<file path="src/rtl/arm_decode_stage.sv">
// Registered ARM decode stage: cracks instruction words into datapath controls and queues the
// decoded records in a small FIFO. Optional macro COND_ARM_EVAL_EN enables condition evaluation.
module arm_decode_stage #(
    parameter int unsigned REG_W  = 4,
    parameter int unsigned SHOP_W = 12,
    parameter int unsigned DEPTH  = 2
) (
    input  logic                       clk,
    input  logic                       reset,
    input  logic                       flush,
    input  logic                       in_valid,
    output logic                       in_ready,
    input  logic [31:0]                instruction,
    input  logic [3:0]                 flags,
    output logic                       out_valid,
    input  logic                       out_ready,
    output logic [3:0]                 opcode,
    output logic [REG_W-1:0]           ra,
    output logic [REG_W-1:0]           rb,
    output logic [REG_W-1:0]           rc,
    output logic [SHOP_W-1:0]          shifter_operand,
    output logic                       shifter_en,
    output logic                       rotator_en,
    output logic                       sel,
    output logic                       regfile_en,
    output logic                       mem_en,
    output logic                       mem_load,
    output logic                       branch_en,
    output logic                       link,
    output logic [23:0]                branch_offset,
    output logic                       s_bit,
    output logic                       undef,
    output logic                       cond_fail,
    output logic [$clog2(DEPTH+1)-1:0] count
);

    localparam int unsigned PTR_W = $clog2(DEPTH);
    localparam int unsigned CNT_W = $clog2(DEPTH + 1);
    localparam logic [CNT_W-1:0] FULL_CNT = CNT_W'(DEPTH);

    typedef struct packed {
        logic [3:0]        opcode;
        logic [REG_W-1:0]  ra;
        logic [REG_W-1:0]  rb;
        logic [REG_W-1:0]  rc;
        logic [SHOP_W-1:0] shop;
        logic              shifter_en;
        logic              rotator_en;
        logic              sel;
        logic              regfile_en;
        logic              mem_en;
        logic              mem_load;
        logic              branch_en;
        logic              link;
        logic [23:0]       branch_offset;
        logic              s_bit;
        logic              undef;
        logic              cond_fail;
    } rec_t;

    rec_t             mem_q [DEPTH];
    logic [PTR_W-1:0] wr_ptr_q, rd_ptr_q;
    logic [CNT_W-1:0] count_q;
    rec_t             dec;
    rec_t             head;
    logic             push, pop, empty;
    logic [2:0]       fmt;

`ifdef COND_ARM_EVAL_EN
    // flags = {N, Z, C, V}
    function automatic logic cond_pass(input logic [3:0] cond, input logic [3:0] f);
        logic n, z, c, v;
        {n, z, c, v} = f;
        case (cond)
            4'h0:    cond_pass = z;
            4'h1:    cond_pass = !z;
            4'h2:    cond_pass = c;
            4'h3:    cond_pass = !c;
            4'h4:    cond_pass = n;
            4'h5:    cond_pass = !n;
            4'h6:    cond_pass = v;
            4'h7:    cond_pass = !v;
            4'h8:    cond_pass = c && !z;
            4'h9:    cond_pass = !c || z;
            4'ha:    cond_pass = (n == v);
            4'hb:    cond_pass = (n != v);
            4'hc:    cond_pass = !z && (n == v);
            4'hd:    cond_pass = z || (n != v);
            default: cond_pass = 1'b1;
        endcase
    endfunction
`else
    logic unused_cond;
    assign unused_cond = ^{flags, instruction[31:28]};
`endif

    assign fmt = instruction[27:25];

    always_comb begin
        dec               = '0;
        dec.ra            = instruction[16 +: REG_W];
        dec.rb            = instruction[0 +: REG_W];
        dec.rc            = instruction[12 +: REG_W];
        dec.shop          = instruction[SHOP_W-1:0];
        dec.branch_offset = instruction[23:0];
        case (fmt)
            3'b000, 3'b001: begin
                dec.shifter_en = (fmt == 3'b000);
                dec.rotator_en = (fmt == 3'b001);
                dec.sel        = (fmt == 3'b000);
                dec.opcode     = instruction[24:21];
                dec.s_bit      = instruction[20];
                // TST/TEQ/CMP/CMN only set flags and never write back
                dec.regfile_en = (instruction[24:23] != 2'b10);
            end
            3'b010, 3'b011: begin
                if (fmt == 3'b011 && instruction[4]) begin
                    dec.undef = 1'b1;
                end else begin
                    dec.mem_en     = 1'b1;
                    dec.mem_load   = instruction[20];
                    dec.regfile_en = instruction[20];
                    dec.sel        = (fmt == 3'b011);
                    dec.shifter_en = (fmt == 3'b011);
                    dec.opcode     = 4'b0100;
                end
            end
            3'b101: begin
                dec.branch_en  = 1'b1;
                dec.link       = instruction[24];
                dec.regfile_en = instruction[24];
                dec.rc         = REG_W'(4'he);
            end
            default: dec.undef = 1'b1;
        endcase
`ifdef COND_ARM_EVAL_EN
        if (instruction[31:28] == 4'hf) begin
            dec.undef = 1'b1;
        end else if (!cond_pass(instruction[31:28], flags)) begin
            dec.cond_fail = 1'b1;
        end
`endif
        if (dec.undef || dec.cond_fail) begin
            dec.shifter_en = 1'b0;
            dec.rotator_en = 1'b0;
            dec.sel        = 1'b0;
            dec.regfile_en = 1'b0;
            dec.mem_en     = 1'b0;
            dec.mem_load   = 1'b0;
            dec.branch_en  = 1'b0;
            dec.link       = 1'b0;
        end
    end

    assign empty     = (count_q == '0);
    assign in_ready  = (count_q != FULL_CNT);
    assign out_valid = !empty;
    assign push      = in_valid && in_ready && !flush;
    assign pop       = out_valid && out_ready && !flush;

    always_ff @(posedge clk) begin
        if (reset || flush) begin
            wr_ptr_q <= '0;
            rd_ptr_q <= '0;
            count_q  <= '0;
        end else begin
            if (push) wr_ptr_q <= wr_ptr_q + 1'b1;
            if (pop)  rd_ptr_q <= rd_ptr_q + 1'b1;
            case ({push, pop})
                2'b10:   count_q <= count_q + 1'b1;
                2'b01:   count_q <= count_q - 1'b1;
                default: count_q <= count_q;
            endcase
        end
    end

    // Storage needs no reset: the read side is masked while the FIFO is empty
    always_ff @(posedge clk) begin
        if (push) mem_q[wr_ptr_q] <= dec;
    end

    assign head = empty ? '0 : mem_q[rd_ptr_q];

    assign opcode          = head.opcode;
    assign ra              = head.ra;
    assign rb              = head.rb;
    assign rc              = head.rc;
    assign shifter_operand = head.shop;
    assign shifter_en      = head.shifter_en;
    assign rotator_en      = head.rotator_en;
    assign sel             = head.sel;
    assign regfile_en      = head.regfile_en;
    assign mem_en          = head.mem_en;
    assign mem_load        = head.mem_load;
    assign branch_en       = head.branch_en;
    assign link            = head.link;
    assign branch_offset   = head.branch_offset;
    assign s_bit           = head.s_bit;
    assign undef           = head.undef;
    assign cond_fail       = head.cond_fail;
    assign count           = count_q;

endmodule

</file>
<file path="config.mk">
export PLATFORM = ihp-sg13g2
export DESIGN_NAME = arm_decode_stage
export DESIGN_NICKNAME = d
export VERILOG_FILES = /design/src/rtl/arm_decode_stage.sv
export SDC_FILE = /design/constraint.sdc
export NUM_CORES = 1
export LEC_CHECK = 0
export BUFFER_PORTS_ARGS = -buffer_cell sg13g2_buf_4
export CAP_MARGIN = 5
export CORE_MARGIN = 20
export CORE_UTILIZATION = 40
export CTS_CLUSTER_DIAMETER = 30
export CTS_CLUSTER_SIZE = 8
export DETAILED_ROUTE_END_ITERATION = 6
export GPL_TIMING_DRIVEN = 0
export PLACE_DENSITY = 0.59
export SYNTH_ARGS = -nofsm -noshare
export SYNTH_HDL_FRONTEND = slang
export SYNTH_SLANG_ARGS = --single-unit
</file>
<file path="constraint.sdc">
create_clock -name clk -period 2.4 [get_ports clk]
set_input_delay 0.36 -clock clk [delete_from_list [all_inputs] [get_ports clk]]
set_output_delay 0.36 -clock clk [all_outputs]
set_load 0.05 [all_outputs]
</file>
<file path="ihp-sg13g2_excerpts/config.mk">
# Some lines of ihp-sg13g2/config.mk
# A value set with ?= is a default, which the design's own settings replace.
export DONT_USE_CELLS += \
sg13g2_lgcp_1 \
sg13g2_sighold \
sg13g2_slgcp_1 \
sg13g2_dfrbp_2
export CORE_MARGIN ?= 17.5
export PLACE_DENSITY ?= 0.65
export MIN_ROUTING_LAYER    ?= Metal2
export MAX_ROUTING_LAYER    ?= Metal5
</file>
<file path="ihp-sg13g2_excerpts/tech.lef">
# Some lines of ihp-sg13g2/lef/sg13g2_tech.lef
LAYER Metal2
  TYPE ROUTING ;
  DIRECTION VERTICAL ;
  PITCH 0.48 ;
  WIDTH 0.20 ;
END Metal2
LAYER Metal3
  TYPE ROUTING ;
  DIRECTION HORIZONTAL ;
  PITCH 0.42 ;
  WIDTH 0.20 ;
END Metal3
LAYER Metal4
  TYPE ROUTING ;
  DIRECTION VERTICAL ;
  PITCH 0.48 ;
  WIDTH 0.20 ;
END Metal4
LAYER Metal5
  TYPE ROUTING ;
  DIRECTION HORIZONTAL ;
  PITCH 0.42 ;
  WIDTH 0.20 ;
END Metal5
# Some lines of ihp-sg13g2/lef/sg13g2_stdcell.lef
SITE CoreSite
  CLASS CORE ;
  SIZE 0.48 BY 3.78 ;
END CoreSite
</file>
<file path="ihp-sg13g2_excerpts/setRC.tcl">
# Some lines of ihp-sg13g2/setRC.tcl
# kohm/um and pF/um, for estimates until the routed wires are extracted.
set_layer_rc -layer Metal2 -resistance 2.53519E-03 -capacitance 1.69121E-04
set_layer_rc -layer Metal3 -resistance 1.54329E-03 -capacitance 1.82832E-04
set_layer_rc -layer Metal4 -resistance 6.31424E-04 -capacitance 1.66454E-04
set_layer_rc -layer Metal5 -resistance 6.84051E-04 -capacitance 8.57431E-05
set_wire_rc -signal -resistance 2.07259E-03 -capacitance 1.73072E-04
set_wire_rc -clock -resistance 2.48603E-03 -capacitance 1.44812E-04
</file>
<file path="ihp-sg13g2_excerpts/cells.lib">
/* Excerpt of the cell library that the flow read, with its values unchanged. Cells: for some kinds
   of gate, the type with the most instances after synthesis of the first run. Some cells of the
   worst setup path after synthesis of the first run are included. Some of that path's arcs have
   their delay table, with only the index points near the path's slews and loads. Where several
   tables fit an arc's edges, the slowest sets its delay; tables that set no delay on this path are
   left out. The other tables are samples, cut to their first index points. Other cells, attributes
   and tables are omitted. */
/* ihp-sg13g2/lib/sg13g2_stdcell_typ_1p20V_25C.lib */
library (sg13g2_stdcell_typ_1p20V_25C) {
  delay_model : table_lookup;
  capacitive_load_unit (1,pf);
  leakage_power_unit : "1pW";
  time_unit : "1ns";
  voltage_unit : "1V";
  nom_temperature : 25;
  nom_voltage : 1.2;
  operating_conditions (sg13g2_stdcell_typ_1p20V_25C) {
    process : 1;
    temperature : 25;
    voltage : 1.2;
  }
  power_lut_template (POWER_7x7ds1) {
    variable_1 : input_transition_time;
    variable_2 : total_output_net_capacitance;
  }
  lu_table_template (TIMING_DELAY_7x7ds1) {
    variable_1 : input_net_transition;
    variable_2 : total_output_net_capacitance;
  }
  power_lut_template (passive_POWER_7x1ds1) {
    variable_1 : input_transition_time;
  }
  cell (sg13g2_a21oi_1) {
    area : 9.072;
    cell_leakage_power : 114.477;
    pin (Y) {
      direction : "output";
      function : "!((A1*A2)+B1)";
      timing () {
        related_pin : "B1";
        timing_sense : negative_unate;
        timing_type : combinational;
        when : "(A1 * !A2)";
        cell_rise (TIMING_DELAY_7x7ds1) {
          index_1 ("0.0186, 0.0966");
          index_2 ("0.039, 0.0648");
          values ( \
            "0.26846, 0.41776", \
            "0.303945, 0.453705" \
          );
        }
      }
    }
    pin (A1) {
      direction : "input";
      capacitance : 0.00301392;
    }
    pin (A2) {
      direction : "input";
      capacitance : 0.00304949;
    }
    pin (B1) {
      direction : "input";
      capacitance : 0.00287829;
    }
  }
  cell (sg13g2_buf_1) {
    area : 7.2576;
    pin (X) {
      direction : "output";
      function : "A";
      timing () {
        related_pin : "A";
        timing_sense : positive_unate;
        timing_type : combinational;
        cell_rise (TIMING_DELAY_7x7ds1) {
          index_1 ("0.3294, 0.6408");
          index_2 ("0.039, 0.0648, 0.108");
          values ( \
            "0.246186, 0.317797, 0.437829", \
            "0.292117, 0.363637, 0.483223" \
          );
        }
        cell_fall (TIMING_DELAY_7x7ds1) {
          index_1 ("0.0966, 0.174");
          index_2 ("0.0234, 0.039");
          values ( \
            "0.142136, 0.177085", \
            "0.163464, 0.198522" \
          );
        }
      }
    }
    pin (A) {
      direction : "input";
      capacitance : 0.00226339;
    }
  }
  cell (sg13g2_dfrbpq_1) {
    area : 48.9888;
    cell_leakage_power : 510.516;
    pin (Q) {
      direction : "output";
      function : "IQ";
      timing () {
        related_pin : "CLK";
        timing_sense : non_unate;
        timing_type : rising_edge;
        cell_rise (TIMING_DELAY_7x7ds1) {
          index_1 ("0.0186, 0.0966, 0.174");
          index_2 ("0.039, 0.0648, 0.108");
          values ( \
            "0.264872, 0.336742, 0.456284", \
            "0.303134, 0.374646, 0.494267", \
            "0.328671, 0.400172, 0.519756" \
          );
        }
      }
    }
    pin (CLK) {
      direction : "input";
      capacitance : 0.00276968;
      internal_power () {
        rise_power (passive_POWER_7x1ds1) {
          index_1 ("0.0186, 0.0966");
          values ( \
            "0.0110468, 0.0106605" \
          );
        }
      }
    }
    pin (D) {
      direction : "input";
      capacitance : 0.00141962;
    }
    pin (RESET_B) {
      direction : "input";
      capacitance : 0.00508666;
    }
    ff (IQ,IQN) {
      clear : "RESET_B'";
      clocked_on : "CLK";
      next_state : "D";
    }
  }
  cell (sg13g2_mux2_1) {
    area : 18.144;
    cell_leakage_power : 246.339;
    pin (X) {
      direction : "output";
      function : "(!S*A0)+(S*A1)";
      internal_power () {
        related_pin : "S";
        rise_power (POWER_7x7ds1) {
          index_1 ("0.0186, 0.0966");
          index_2 ("0.001, 0.0234, 0.039");
          values ( \
            "0.00907677, 0.00945737, 0.00948487", \
            "0.00898543, 0.00934673, 0.00940513" \
          );
        }
      }
    }
    pin (A0) {
      direction : "input";
      capacitance : 0.00278055;
    }
    pin (A1) {
      direction : "input";
      capacitance : 0.00288461;
    }
    pin (S) {
      direction : "input";
      capacitance : 0.00505031;
    }
  }
  cell (sg13g2_nand2_1) {
    area : 7.2576;
    cell_leakage_power : 81.2456;
    pin (Y) {
      direction : "output";
      function : "!(A*B)";
    }
    pin (A) {
      direction : "input";
      capacitance : 0.00288593;
    }
    pin (B) {
      direction : "input";
      capacitance : 0.00297812;
    }
  }
  cell (sg13g2_nor2_1) {
    area : 7.2576;
    pin (Y) {
      direction : "output";
      function : "!(A+B)";
      timing () {
        related_pin : "A";
        timing_sense : negative_unate;
        timing_type : combinational;
        cell_fall (TIMING_DELAY_7x7ds1) {
          index_1 ("0.174, 0.3294");
          index_2 ("0.001, 0.0234");
          values ( \
            "0.0665129, 0.158645", \
            "0.0866908, 0.21205" \
          );
        }
      }
    }
    pin (A) {
      direction : "input";
      capacitance : 0.00304068;
    }
    pin (B) {
      direction : "input";
      capacitance : 0.00291906;
    }
  }
}
</file>
The excerpt's cells in the synthesized netlist of the first run --
Instances and area:
- dfrbpq_1 | count 87, area of all instances 4262.0 um2
- nand2_1 | count 79, area of all instances 573.4 um2
- mux2_1 | count 55, area of all instances 997.9 um2
- a21oi_1 | count 47, area of all instances 426.4 um2
- buf_1 | count 35, area of all instances 254.0 um2
- nor2_1 | count 10, area of all instances 72.6 um2
- types not in the excerpt (22) | count 111, area of all instances 1230.2 um2
- total | count 424, area of all instances 7816.4 um2

Slew, load and delay along the worst setup path after synthesis of the first run --
No wires, ideal clock.
Start of the path: path type reg2out, launch clock arrival 0.0000 ns
Arc by arc:
- dfrbpq_1 | timing arc CLK to Q, edge in and out rise to rise, input transition 0.0000 ns, load 0.0690 pF, arc delay 0.3393 ns, arrival at the output 0.3393 ns
- nor2_1 | timing arc A to Y, edge in and out rise to fall, input transition 0.2858 ns, load 0.0146 pF, arc delay 0.1513 ns, arrival at the output 0.4906 ns
- buf_1 | timing arc A to X, edge in and out fall to fall, input transition 0.1065 ns, load 0.0281 pF, arc delay 0.1553 ns, arrival at the output 0.6459 ns
- a21oi_1 | timing arc B1 to Y, edge in and out fall to rise, input transition 0.0944 ns, load 0.0546 pF, arc delay 0.3934 ns, arrival at the output 1.0393 ns
- buf_1 | timing arc A to X, edge in and out rise to rise, input transition 0.4701 ns, load 0.0500 pF, arc delay 0.2975 ns, arrival at the output 1.3368 ns
At the end point: data arrival time 1.3368 ns, data required time 2.0400 ns, slack 0.7032 ns

==> results of run 1 <==
## layout make-up
class | count | share of cell area [%]
sequential | 87 | 39.3
clock buffer | 17 | 6.92
buffer | 48 | 5.22
clock inverter | 9 | 0.452
timing repair buffer | 123 | 14.7
tie | 88 | 5.89
multi-input combinational | 284 | 27.3
inverter | 3 | 0.151
## placed cells by master (no fill, tap or decap)
| cell | instances |
|---|---|
| sg13g2_o21ai_1 | 28 |
| sg13g2_or2_1 | 3 |
| sg13g2_nand2b_2 | 1 |
| sg13g2_a221oi_1 | 1 |
| sg13g2_buf_16 | 19 |
| sg13g2_and3_1 | 2 |
| sg13g2_nor2b_1 | 2 |
| sg13g2_nand3_1 | 5 |
| sg13g2_nand3b_1 | 2 |
| sg13g2_inv_1 | 12 |
| sg13g2_and2_1 | 1 |
| sg13g2_a21oi_1 | 47 |
| sg13g2_nor2b_2 | 1 |
| sg13g2_buf_4 | 102 |
| sg13g2_buf_1 | 61 |
| sg13g2_tiehi | 87 |
| sg13g2_buf_2 | 1 |
| sg13g2_dfrbpq_1 | 87 |
| sg13g2_nand2b_1 | 43 |
| sg13g2_nor2_1 | 10 |
| sg13g2_tielo | 1 |
| sg13g2_buf_8 | 5 |
| sg13g2_mux2_1 | 55 |
| sg13g2_xor2_1 | 1 |
| sg13g2_a21o_1 | 1 |
| sg13g2_nand2_1 | 79 |
| sg13g2_nor3_1 | 1 |
| sg13g2_xnor2_1 | 1 |
## worst register-to-register path, stage by stage, from the launching register on
cell,delay (ps)
sg13g2_dfrbpq_1,220
sg13g2_nand2b_2,180
sg13g2_nand3_1,90
sg13g2_buf_8,90
sg13g2_buf_1,330
sg13g2_buf_16,180
sg13g2_buf_1,260
sg13g2_mux2_1,230
## routing by layer
layer   wire (um)  vias up  GRT usage, %
Metal3       7780       29          12.0
Metal2       9330     1478          18.5
Metal5          4        -             0
Metal4        273        2             0
Metal1          -     1839             -
## metrics by stage
stage	cells	utilization, %
global route	659	57.2
CTS	659	57.2
finish	659	57.2
floorplan	510	-
global placement	607	52.0
detailed placement	633	53.0
## kinds of logic (layout without fill, tap and decap cells)
kind of cell | count (synthesis) | count (layout) | share of synthesized area (%)
simple gates | 150 | 150 | 15.6
mux | 55 | 55 | 12.8
flops | 87 | 87 | 54.5
compound gates | 77 | 77 | 9.05
xor+xnor | 2 | 2 | 0.371
buf+inv | 51 | 200 | 7.45
other cells | 2 | 88 | 0.186
## power groups by stage
stage	Sequential (mW)	Combinational, mW	Clock (mW)
after floorplan	2.38	0.342	0
after global placement	2.40	0.484	0
after detailed placement	2.40	0.501	0
after CTS	2.39	0.505	1.49
after global routing	2.40	0.547	1.55
final	2.38	0.501	1.47
## cell usage after synthesis, types with 2 or more instances
cell / n / share of area (%)
sg13g2_a21oi_1: 47 / 5.5
sg13g2_and3_1: 2 / 0.32
sg13g2_buf_1: 35 / 3.2
sg13g2_buf_16: 3 / 1.7
sg13g2_buf_4: 5 / 0.93
sg13g2_buf_8: 4 / 1.2
sg13g2_dfrbpq_1: 87 / 55
sg13g2_inv_1: 3 / 0.21
sg13g2_mux2_1: 55 / 13
sg13g2_nand2_1: 79 / 7.3
sg13g2_nand2b_1: 43 / 5.0
sg13g2_nand3_1: 5 / 0.58
sg13g2_nand3b_1: 2 / 0.32
sg13g2_nor2_1: 10 / 0.93
sg13g2_nor2b_1: 2 / 0.23
sg13g2_o21ai_1: 28 / 3.2
sg13g2_or2_1: 3 / 0.35
## flip-flops by register name, summed over array words and instances, names as in the netlist, named ones only
signal and count:
count 2, mem_q 82, rd_ptr_q 1, wr_ptr_q 1
## worst max path at each step
stage | startpoint | end | slack [ps] | cells past startpoint
after CTS | flop | shifter_operand[4] | 390 | 8
after global routing | flop | shifter_operand[4] | 220 | 8
after global placement | count[1] | shifter_operand[3] | 890 | 5
final | flop | shifter_operand[3] | 410 | 8
after detailed placement | in_valid | mem_q[1][24] | 570 | 8
after floorplan | count[1] | rb[0] | 700 | 4
==> parameters.txt, run 1 <==
Parameter                              Value

Setup path
  Maximum cell stage delay along the critical path    210 ps
  Type of destination of the critical path    primary output
  Most used cell, CP    sg13g2_buf_1
  Worst Reg2Reg Path Length in Cells    7
  Standard cell with the maximum stage delay on the critical path    sg13g2_buf_1
  Register-to-Register Setup Slack    700 ps
  Family of cells with the greatest summed delay on the critical path    buffers and inverters
  Buffer and inverter count on the worst path    6
  Reg-to-Reg End    mem_q[1][24]
  Critical path data arrival time    1630 ps
  Cells along the critical path    buf_1 -> buf_1 -> buf_1 -> buf_1 -> nand2_1 -> a21oi_1 -> buf_1 -> buf_4
  Startpoint of the lowest-slack register-to-register path    count[0]
  Required @ worst endpoint    2040 ps
  Maximum fanout along the worst path    8
  Kind of critical path    reg -> out
  Worst Setup Start Kind    flop

Min path
  Hold depth    2
  Hold worst-path end    mem_q[1][43]
  Classification of the worst-slack hold path    in -> reg
  HP Start    instruction[9]

Floorplan
  Die height    180 um
  Core region area    18900 um2
  Number of rows created at floorplan    36
  Total Die Area    32300 um2
  Initial cell density of the core    41.3%
  Number of tapcells    0
  Die width    180 um
  Total I/O pin count    108

Clock tree
  TritonCTS clock tree    built
  H-tree depth reported by CTS    4
  CTS sink cnt    87
  Post_cts resized    0
  Buffer levels on the longest clock path    2
  Inserted Clock Buffers    17
  Clock insertion delay at the later pin of the skew report    290 ps
  Hold bufs inserted after CTS    0
  Clock input transition at the sequential cells of the worst setup and hold paths    30 ps
  Buffer count from post-CTS setup fixing    0
  Cell at the root of the clock tree    sg13g2_buf_8

Drt
  Wire length per cell    26.4 um
  Detailed Route Iter0 Violations    75
  Total vias in the final route    3348
  Number of vias per cell after detailed routing    5.08
  Number of iterations in the first detailed-routing pass    4
  DRC violations left    0
  Count of nets left with antenna violations after detail routing    0
  Total wire length after detailed routing    17.4 mm

Global routing
  Total routing usage reported by global routing    7.46%
  First-pass GRT wire length    25.9 mm
  Pin count of the biggest net entering global routing    17
  Vias in the first global route    3661
  GR Overflow Total    0
  Initial antenna violation count    0

Power
  Proportion of total power due to net switching    18.4%
  Total power draw    4.36 mW
  Switching pwr    0.803 mW
  Leakage dissipation    576 nW
  Sequential cell fraction of total power    54.7%
  Part of the power in combinational logic    11.5%
  VDD IR max    8.41 mV
  Pint    3.55 mW
  Clock power share    33.8%
  Total power density per cell area    402 nW/um2

Logic synthesis
  Average cell area after synthesis    18.4 um2
  Sequential-to-total area share from yosys stat    54.5%
  Gate Count Post-Synth    424
  Warnings, synthesis    1
  Ys flop type    sg13g2_dfrbpq_1
  Synthesized area    7820 um2
  Flip-flop and latch count after synthesis    87
  Count of different cell masters after synthesis    28

Run
  Max-Cap Viols    0

Timing
  Worst max-slew margin expressed relative to the limit    83.7%
  Post-route setup TNS    0 ps
  Max Clock Freq    503 MHz
  Final hold slack    258 ps
  Ratio of final minimum period to clock period    82.9%
  Min cycle time layout    1990 ps
  Final Slew Violations    0
  Slew @ Worst Pin    408 ps
  PnR worst setup slack    411 ps
  Max-fanout violation count    1
  Setup repair after global routing missed its margin    no
  Final clock skew    4.70 ps
  Hold Vio Cnt, Final    0
  Setup violators final    0

Layout
  Area Overhead vs Synth    38.6%
  Count of filler cells inserted in the layout    1075
  # diodes    0
  Number of nets in the layout    693
  Multi-input combinational cell area    2960 um2
  Fin area    10800 um2
  Area taken by flip-flops and latches    4260 um2
  Fraction of layout cells with a size suffix above 1    19.6%

Placement
  IO buf count    97
  Placement-stage cell area    10000 um2
  Routability cong.    0.497
  Half-perimeter wire length of the detailed placement result    14.0 mm
  Pre-CTS worst setup slack    568 ps

Outcome
  Status    finished with violations
  Violations in the final reports    fanout limit
Power figures use the tool's default switching activity.
==> inputs of run 2 (changes only) <==
Settings changed: PLACE_DENSITY 0.59 to 0.61.
Clock period 2.4 ns to 1.7 ns, I/O delays scaled along.
==> parameters.txt, run 2 (synthesis results as in run 1) <==
Parameter                              Value

Global routing
  Initial antenna violation count    0 (unchanged)
  Vias in the first global route    3710 (+1.3%)
  Total routing usage reported by global routing    7.37% (-0.093 points)
  Pin count of the biggest net entering global routing    17 (unchanged)
  GR Overflow Total    0 (unchanged)
  First-pass GRT wire length    26.1 mm (+0.86%)

Drt
  DRC violations left    0 (unchanged)
  Total vias in the final route    3391 (+1.3%)
  Metal4 routed wirelength    152 um (-44%)
  Wire length per cell    25.9 um (-1.9%)
  Count of nets left with antenna violations after detail routing    0 (unchanged)
  Number of vias per cell after detailed routing    5.15 (+1.4%)
  Metal3 wire length    7.62 mm (-2.0%)
  Total wire length after detailed routing    17.0 mm (-2.1%)
  Number of iterations in the first detailed-routing pass    4 (unchanged)
  Detailed Route Iter0 Violations    77 (+2.7%)
  Wire length the detailed router placed on Metal2    9.25 mm (-0.85%)

Timing
  Setup repair after global routing missed its margin    no
  Slew @ Worst Pin    318 ps (-89.6 ps)
  Setup violators final    0 (unchanged)
  Worst max-slew margin expressed relative to the limit    87.3% (+3.6 points)
  Final clock skew    7.15 ps (+2.45 ps)
  PnR worst setup slack    143 ps (-268 ps)
  Hold Vio Cnt, Final    0 (unchanged)
  Ratio of final minimum period to clock period    91.6%
  Min cycle time layout    1560 ps
  Max Clock Freq    642 MHz
  Final Slew Violations    0 (unchanged)
  Max-fanout violation count    1 (unchanged)

Run
  Max-Cap Viols    0 (unchanged)

Power
  VDD IR max    5.93 mV (-30%)
  Leakage dissipation    585 nW (+1.4%)
  Total power density per cell area    564 nW/um2 (+40%)

Layout
  Layout Utilization    57.5% (+0.33 points)
  Commonest cells after routing, fill and taps aside    sg13g2_buf_4 (104), sg13g2_dfrbpq_1 (87), sg13g2_tiehi (87)
  Count of filler cells inserted in the layout    1027 (-4.5%)
  Leading cell type in the layout, fill and taps excluded    sg13g2_buf_4
  Fin area    10900 um2 (+0.57%)
  Final standard cell count with taps included and fillers excluded    658 (-0.15%)
  Number of flip-flops under the largest register name    82 (unchanged)
  Largest reg by FF count    mem_q
  Area Overhead vs Synth    39.4%
  Fraction of layout cells with a size suffix above 1    22.2% (+2.6 points)
  Number of nets in the layout    692 (-0.14%)
  # diodes    0 (unchanged)

Floorplan
  Die width    180 um (unchanged)
  Total Die Area    32300 um2 (unchanged)
  Number of tapcells    0 (unchanged)
  Core region area    18900 um2 (unchanged)
  Die height    180 um (unchanged)
  Total I/O pin count    108 (unchanged)
  Number of rows created at floorplan    36 (unchanged)
  Initial cell density of the core    41.3% (unchanged)

Min path
  Classification of the worst-slack hold path    in -> reg
  HP Start    instruction[7]
  Hold worst-path end    mem_q[0][41]
  Hold depth    2 (unchanged)

Placement
  Placement-stage cell area    10000 um2 (unchanged)
  Routability cong.    0.501 (+0.83%)
  Total instance count after detailed placement    633 (unchanged)
  Pre-CTS worst setup slack    -14.6 ps (-583 ps)
  IO buf count    97 (unchanged)
  Half-perimeter wire length of the detailed placement result    13.7 mm (-1.5%)

Setup path
  Standard cell with the maximum stage delay on the critical path    sg13g2_dfrbpq_1
  Worst Setup Start Kind    flop
  Reg-to-Reg End    mem_q[1][23]
  Critical path data arrival time    1300 ps (-330 ps)
  Type of destination of the critical path    primary output
  Family of cells with the greatest summed delay on the critical path    buffers and inverters
  Maximum cell stage delay along the critical path    250 ps (+40 ps)
  Kind of critical path    reg -> out
  Startpoint of the lowest-slack register-to-register path    count[0]
  Worst Reg2Reg Path Length in Cells    7 (unchanged)
  Buffer and inverter count on the worst path    4 (-2)
  Required @ worst endpoint    1440 ps (-600 ps)
  Most used cell, CP    sg13g2_buf_1
  Cells along the critical path    nor2_2 -> buf_1 -> buf_2 -> a21oi_1 -> buf_1 -> buf_4
  Maximum fanout along the worst path    8 (unchanged)
  Register-to-Register Setup Slack    190 ps (-510 ps)

Clock tree
  H-tree depth reported by CTS    4 (unchanged)
  Clock input transition at the sequential cells of the worst setup and hold paths    30 ps (about the same)
  Cell at the root of the clock tree    sg13g2_buf_8
  Buffer levels on the longest clock path    2 (unchanged)
  Clock insertion delay at the later pin of the skew report    290 ps (about the same)
  TritonCTS clock tree    built
  Inserted Clock Buffers    17 (unchanged)
  CTS sink cnt    87 (unchanged)
  Buffer count from post-CTS setup fixing    0 (unchanged)
  Hold bufs inserted after CTS    0 (unchanged)

Outcome
  Status    finished with violations
  Violations in the final reports    fanout limit
[run 2: final cells by class]
cell class              count  area [um2]  area share (%)
clock inverters             9        49.0           0.450
tie cells                  88         639            5.86
clock buffers              17         749            6.88
multi-input cells         284        2980            27.3
flip-flops and latches     87        4260            39.1
inverters                   3        16.3           0.150
plain buffers              47         559            5.13
repair buffers            123        1650            15.1
[run 2: per-layer routing]
metal   vias to the layer above  track usage [%]  part of all wire [%]
Metal5                        -                0                     0
Metal4                        0                0                  0.89
Metal3                       25             12.0                    45
Metal1                     1838                -                     -
Metal2                     1528             18.2                    54
[run 2: stage by stage]
stage | hold slack, ps | total power [mW] | setup TNS, ps
after floorplan | 263 | 3.84 | 0
after global placement | 273 | 4.07 | 0
after detailed placement | 276 | 4.10 | -69.5
after CTS | 135 | 6.19 | 0
after global routing | 124 | 6.36 | 0
final | 154 | 6.15 | 0
[run 2: worst register-to-register path, stage delays in order (launching register included)]
cell and delay, ps:
sg13g2_dfrbpq_1 210, sg13g2_nand2b_2 160, sg13g2_nand3_1 90, sg13g2_buf_8 90
sg13g2_buf_2 200, sg13g2_buf_16 130, sg13g2_buf_1 270, sg13g2_mux2_1 230
[run 2: how the worst max path moves through the flow]
stage              from            to  slack, ps  cells past startpoint
2_1_floorplan  count[1]         rb[0]        110                      4
3_3_place_gp   count[1]         ra[0]        300                      5
3_5_place_dp   in_valid  mem_q[0][17]        -10                      8
4_1_cts            flop         ra[0]          2                      8
5_1_grt        count[1]    shifter_en         10                      6
6_report       count[1]    shifter_en        140                      6
[run 2: where the power goes]
part,internal [mW],switching [mW]
Combinational,0.349,0.365
Clock,1.42,0.645
Sequential,3.25,0.122
Total,5.02,1.13
[run 2: what timing repair did]
item | in CTS | in global routing
gates cloned | 0 | 0
endpoints found under the setup margin | 52 | 51
resized for setup | 8 | 13
==> inputs of run 3 (changes only) <==
Settings changed: CORE_MARGIN 20 to default, CORE_UTILIZATION 40 to 59, PLACE_DENSITY 0.61 to 0.84.
Clock period 1.7 ns to 1.8 ns, I/O delays scaled along.
==> parameters.txt, run 3 (synthesis results as in run 1) <==
Parameter                              Value

Placement
  Half-perimeter wire length of the detailed placement result    13.7 mm (-0.58%)
  IO buf count    97 (unchanged)
  Routability cong.    0.488 (-2.5%)
  Pre-CTS worst setup slack    86.7 ps (+101 ps)

Drt
  Total vias in the final route    3486 (+2.8%)
  Detailed Route Iter0 Violations    206 (+170%)
  Wire length per cell    26.2 um (+1.1%)
  Number of vias per cell after detailed routing    5.29 (+2.6%)
  Count of nets left with antenna violations after detail routing    0 (unchanged)
  Number of iterations in the first detailed-routing pass    4 (unchanged)
  Metal4 routed wirelength    611 um (+300%)
  Wire length the detailed router placed on Metal2    9.45 mm (+2.1%)
  Total wire length after detailed routing    17.2 mm (+1.2%)
  Metal3 wire length    7.18 mm (-5.8%)
  DRC violations left    0 (unchanged)

Power
  VDD IR max    4.81 mV (-19%)
  Total power draw    5.05 mW (-18%)
  Total power density per cell area    479 nW/um2 (-15%)
  Leakage dissipation    240 nW (-59%)

Outcome
  Violations in the final reports    fanout limit
  Status    finished with violations

Layout
  Leading cell type in the layout, fill and taps excluded    sg13g2_buf_4
  Commonest cells after routing, fill and taps aside    sg13g2_buf_4 (107), sg13g2_dfrbpq_1 (87), sg13g2_tiehi (87)
  # diodes    0 (unchanged)
  Largest reg by FF count    mem_q
  Count of filler cells inserted in the layout    515 (-50%)
  Area Overhead vs Synth    34.7%
  Number of flip-flops under the largest register name    82 (unchanged)
  Fraction of layout cells with a size suffix above 1    21.5% (-0.64 points)
  Area taken by flip-flops and latches    4260 um2 (unchanged)
  Multi-input combinational cell area    2970 um2 (-0.37%)
  Number of nets in the layout    693 (+0.14%)

Clock tree
  Cell at the root of the clock tree    sg13g2_buf_4
  Clock insertion delay at the later pin of the skew report    330 ps (+40 ps)
  Clock input transition at the sequential cells of the worst setup and hold paths    40 ps (about the same)
  CTS sink cnt    87 (unchanged)
  Inserted Clock Buffers    17 (unchanged)
  H-tree depth reported by CTS    4 (unchanged)
  Buffer count from post-CTS setup fixing    0 (unchanged)
  TritonCTS clock tree    built
  Hold bufs inserted after CTS    0 (unchanged)
  Buffer levels on the longest clock path    2 (unchanged)

Floorplan
  Total I/O pin count    108 (unchanged)
  Number of rows created at floorplan    30 (-17%)
  Die height    150 um (-17%)
  Number of tapcells    0 (unchanged)
  Total Die Area    22500 um2 (-30%)
  Die width    150 um (-17%)
  Initial cell density of the core    60.1% (+19 points)
  Core region area    13000 um2 (-31%)

Setup path
  Kind of critical path    reg -> out
  Worst Reg2Reg Path Length in Cells    7 (unchanged)
  Register-to-Register Setup Slack    130 ps (-60 ps)
  Startpoint of the lowest-slack register-to-register path    count[0]
  Worst Setup Start Kind    flop
  Type of destination of the critical path    primary output
  Critical path data arrival time    1430 ps (+130 ps)
  Maximum fanout along the worst path    8 (unchanged)
  Required @ worst endpoint    1530 ps (+90 ps)
  Reg-to-Reg End    mem_q[1][22]

Timing
  Min cycle time layout    1700 ps
  PnR worst setup slack    103 ps (-39.7 ps)
  Max Clock Freq    589 MHz
  Ratio of final minimum period to clock period    94.3%
  Worst max-slew margin expressed relative to the limit    84.4% (-2.9 points)
  Final clock skew    2.06 ps (-5.10 ps)
  Slew @ Worst Pin    390 ps (+72.2 ps)
  Post-route setup TNS    0 ps (unchanged)
  Max-fanout violation count    1 (unchanged)
  Setup violators final    0 (unchanged)
  Setup repair after global routing missed its margin    no
  Hold Vio Cnt, Final    0 (unchanged)
  Final Slew Violations    0 (unchanged)

Global routing
  Initial antenna violation count    0 (unchanged)
  Total routing usage reported by global routing    10.7% (+3.3 points)
  Vias in the first global route    3647 (-1.7%)
  Pin count of the biggest net entering global routing    17 (unchanged)
  First-pass GRT wire length    26.2 mm (+0.28%)
  GR Overflow Total    0 (unchanged)

Min path
  Hold depth    2 (unchanged)
  HP Start    instruction[17]
  Classification of the worst-slack hold path    in -> reg
  Hold worst-path end    mem_q[0][55]

Run
  Max-Cap Viols    0 (unchanged)
-- run 3: cell types whose count changed in the layout (fill, tap and decap cells not counted), sizes merged --
cell | before | now
buf | 187 | 188
-- run 3: layout make-up --
type | count | share of cell area, %
Timing Repair Buffer | 123 | 15.5
Clock buffer | 17 | 3.72
Sequential cell | 87 | 40.5
Clock inverter | 9 | 0.465
Multi-Input combinational cell | 284 | 28.2
Buffer | 48 | 5.39
Inverter | 3 | 0.155
Tie cell | 88 | 6.07
-- run 3: where the power goes --
group	switching (mW)	internal [mW]	total, mW
Combinational	0.355	0.329	0.684
Clock	0.490	0.685	1.17
Sequential	0.126	3.06	3.19
Total	0.970	4.08	5.05
-- run 3: metal layers --
| metal | part of all wire [%] | global-route usage [%] |
|---|---|---|
| Metal2 | 55 | 28.5 |
| Metal3 | 42 | 15.7 |
| Metal4 | 3.5 | 0.0614 |
| Metal5 | 0 | 0 |
-- run 3: critical path, cell delays in order (launching register included) --
cell and delay (ps):
sg13g2_dfrbpq_1 170, sg13g2_buf_1 110, sg13g2_buf_4 140, sg13g2_buf_1 120, sg13g2_buf_4 150, sg13g2_nand2_1 60
sg13g2_a21oi_1 130, sg13g2_buf_1 100, sg13g2_buf_4 120
-- run 3: worst max path at each step --
stage,slack [ps],cells after the start,to
floorplan,190,4,rb[0]
global placement,450,5,shifter_operand[3]
detailed placement,90,8,mem_q[1][22]
CTS,20,8,rb[3]
global route,3,8,shifter_operand[8]
finish,100,8,shifter_operand[8]
-- run 3: repair_timing --
action,in CTS,in global routing
hold endpoints to repair,0,0
pin swaps,0,0
setup endpoints to repair,30,16
gates resized for setup,5,12
-- run 3: through the flow --
| step | hold WS [ps] | cells | instance area (um2) | util (%) |
|---|---|---|---|---|
| 3_3_place_gp | 272 | 607 | 9850 | 75.7 |
| 3_5_place_dp | 276 | 633 | 10000 | 77.2 |
| 2_1_floorplan | 263 | 510 | 8440 | - |
| 5_1_grt | 93.4 | 659 | 10500 | 80.9 |
| 4_1_cts | 111 | 659 | 10500 | 80.6 |
| 6_report | 128 | 659 | 10500 | 80.9 |
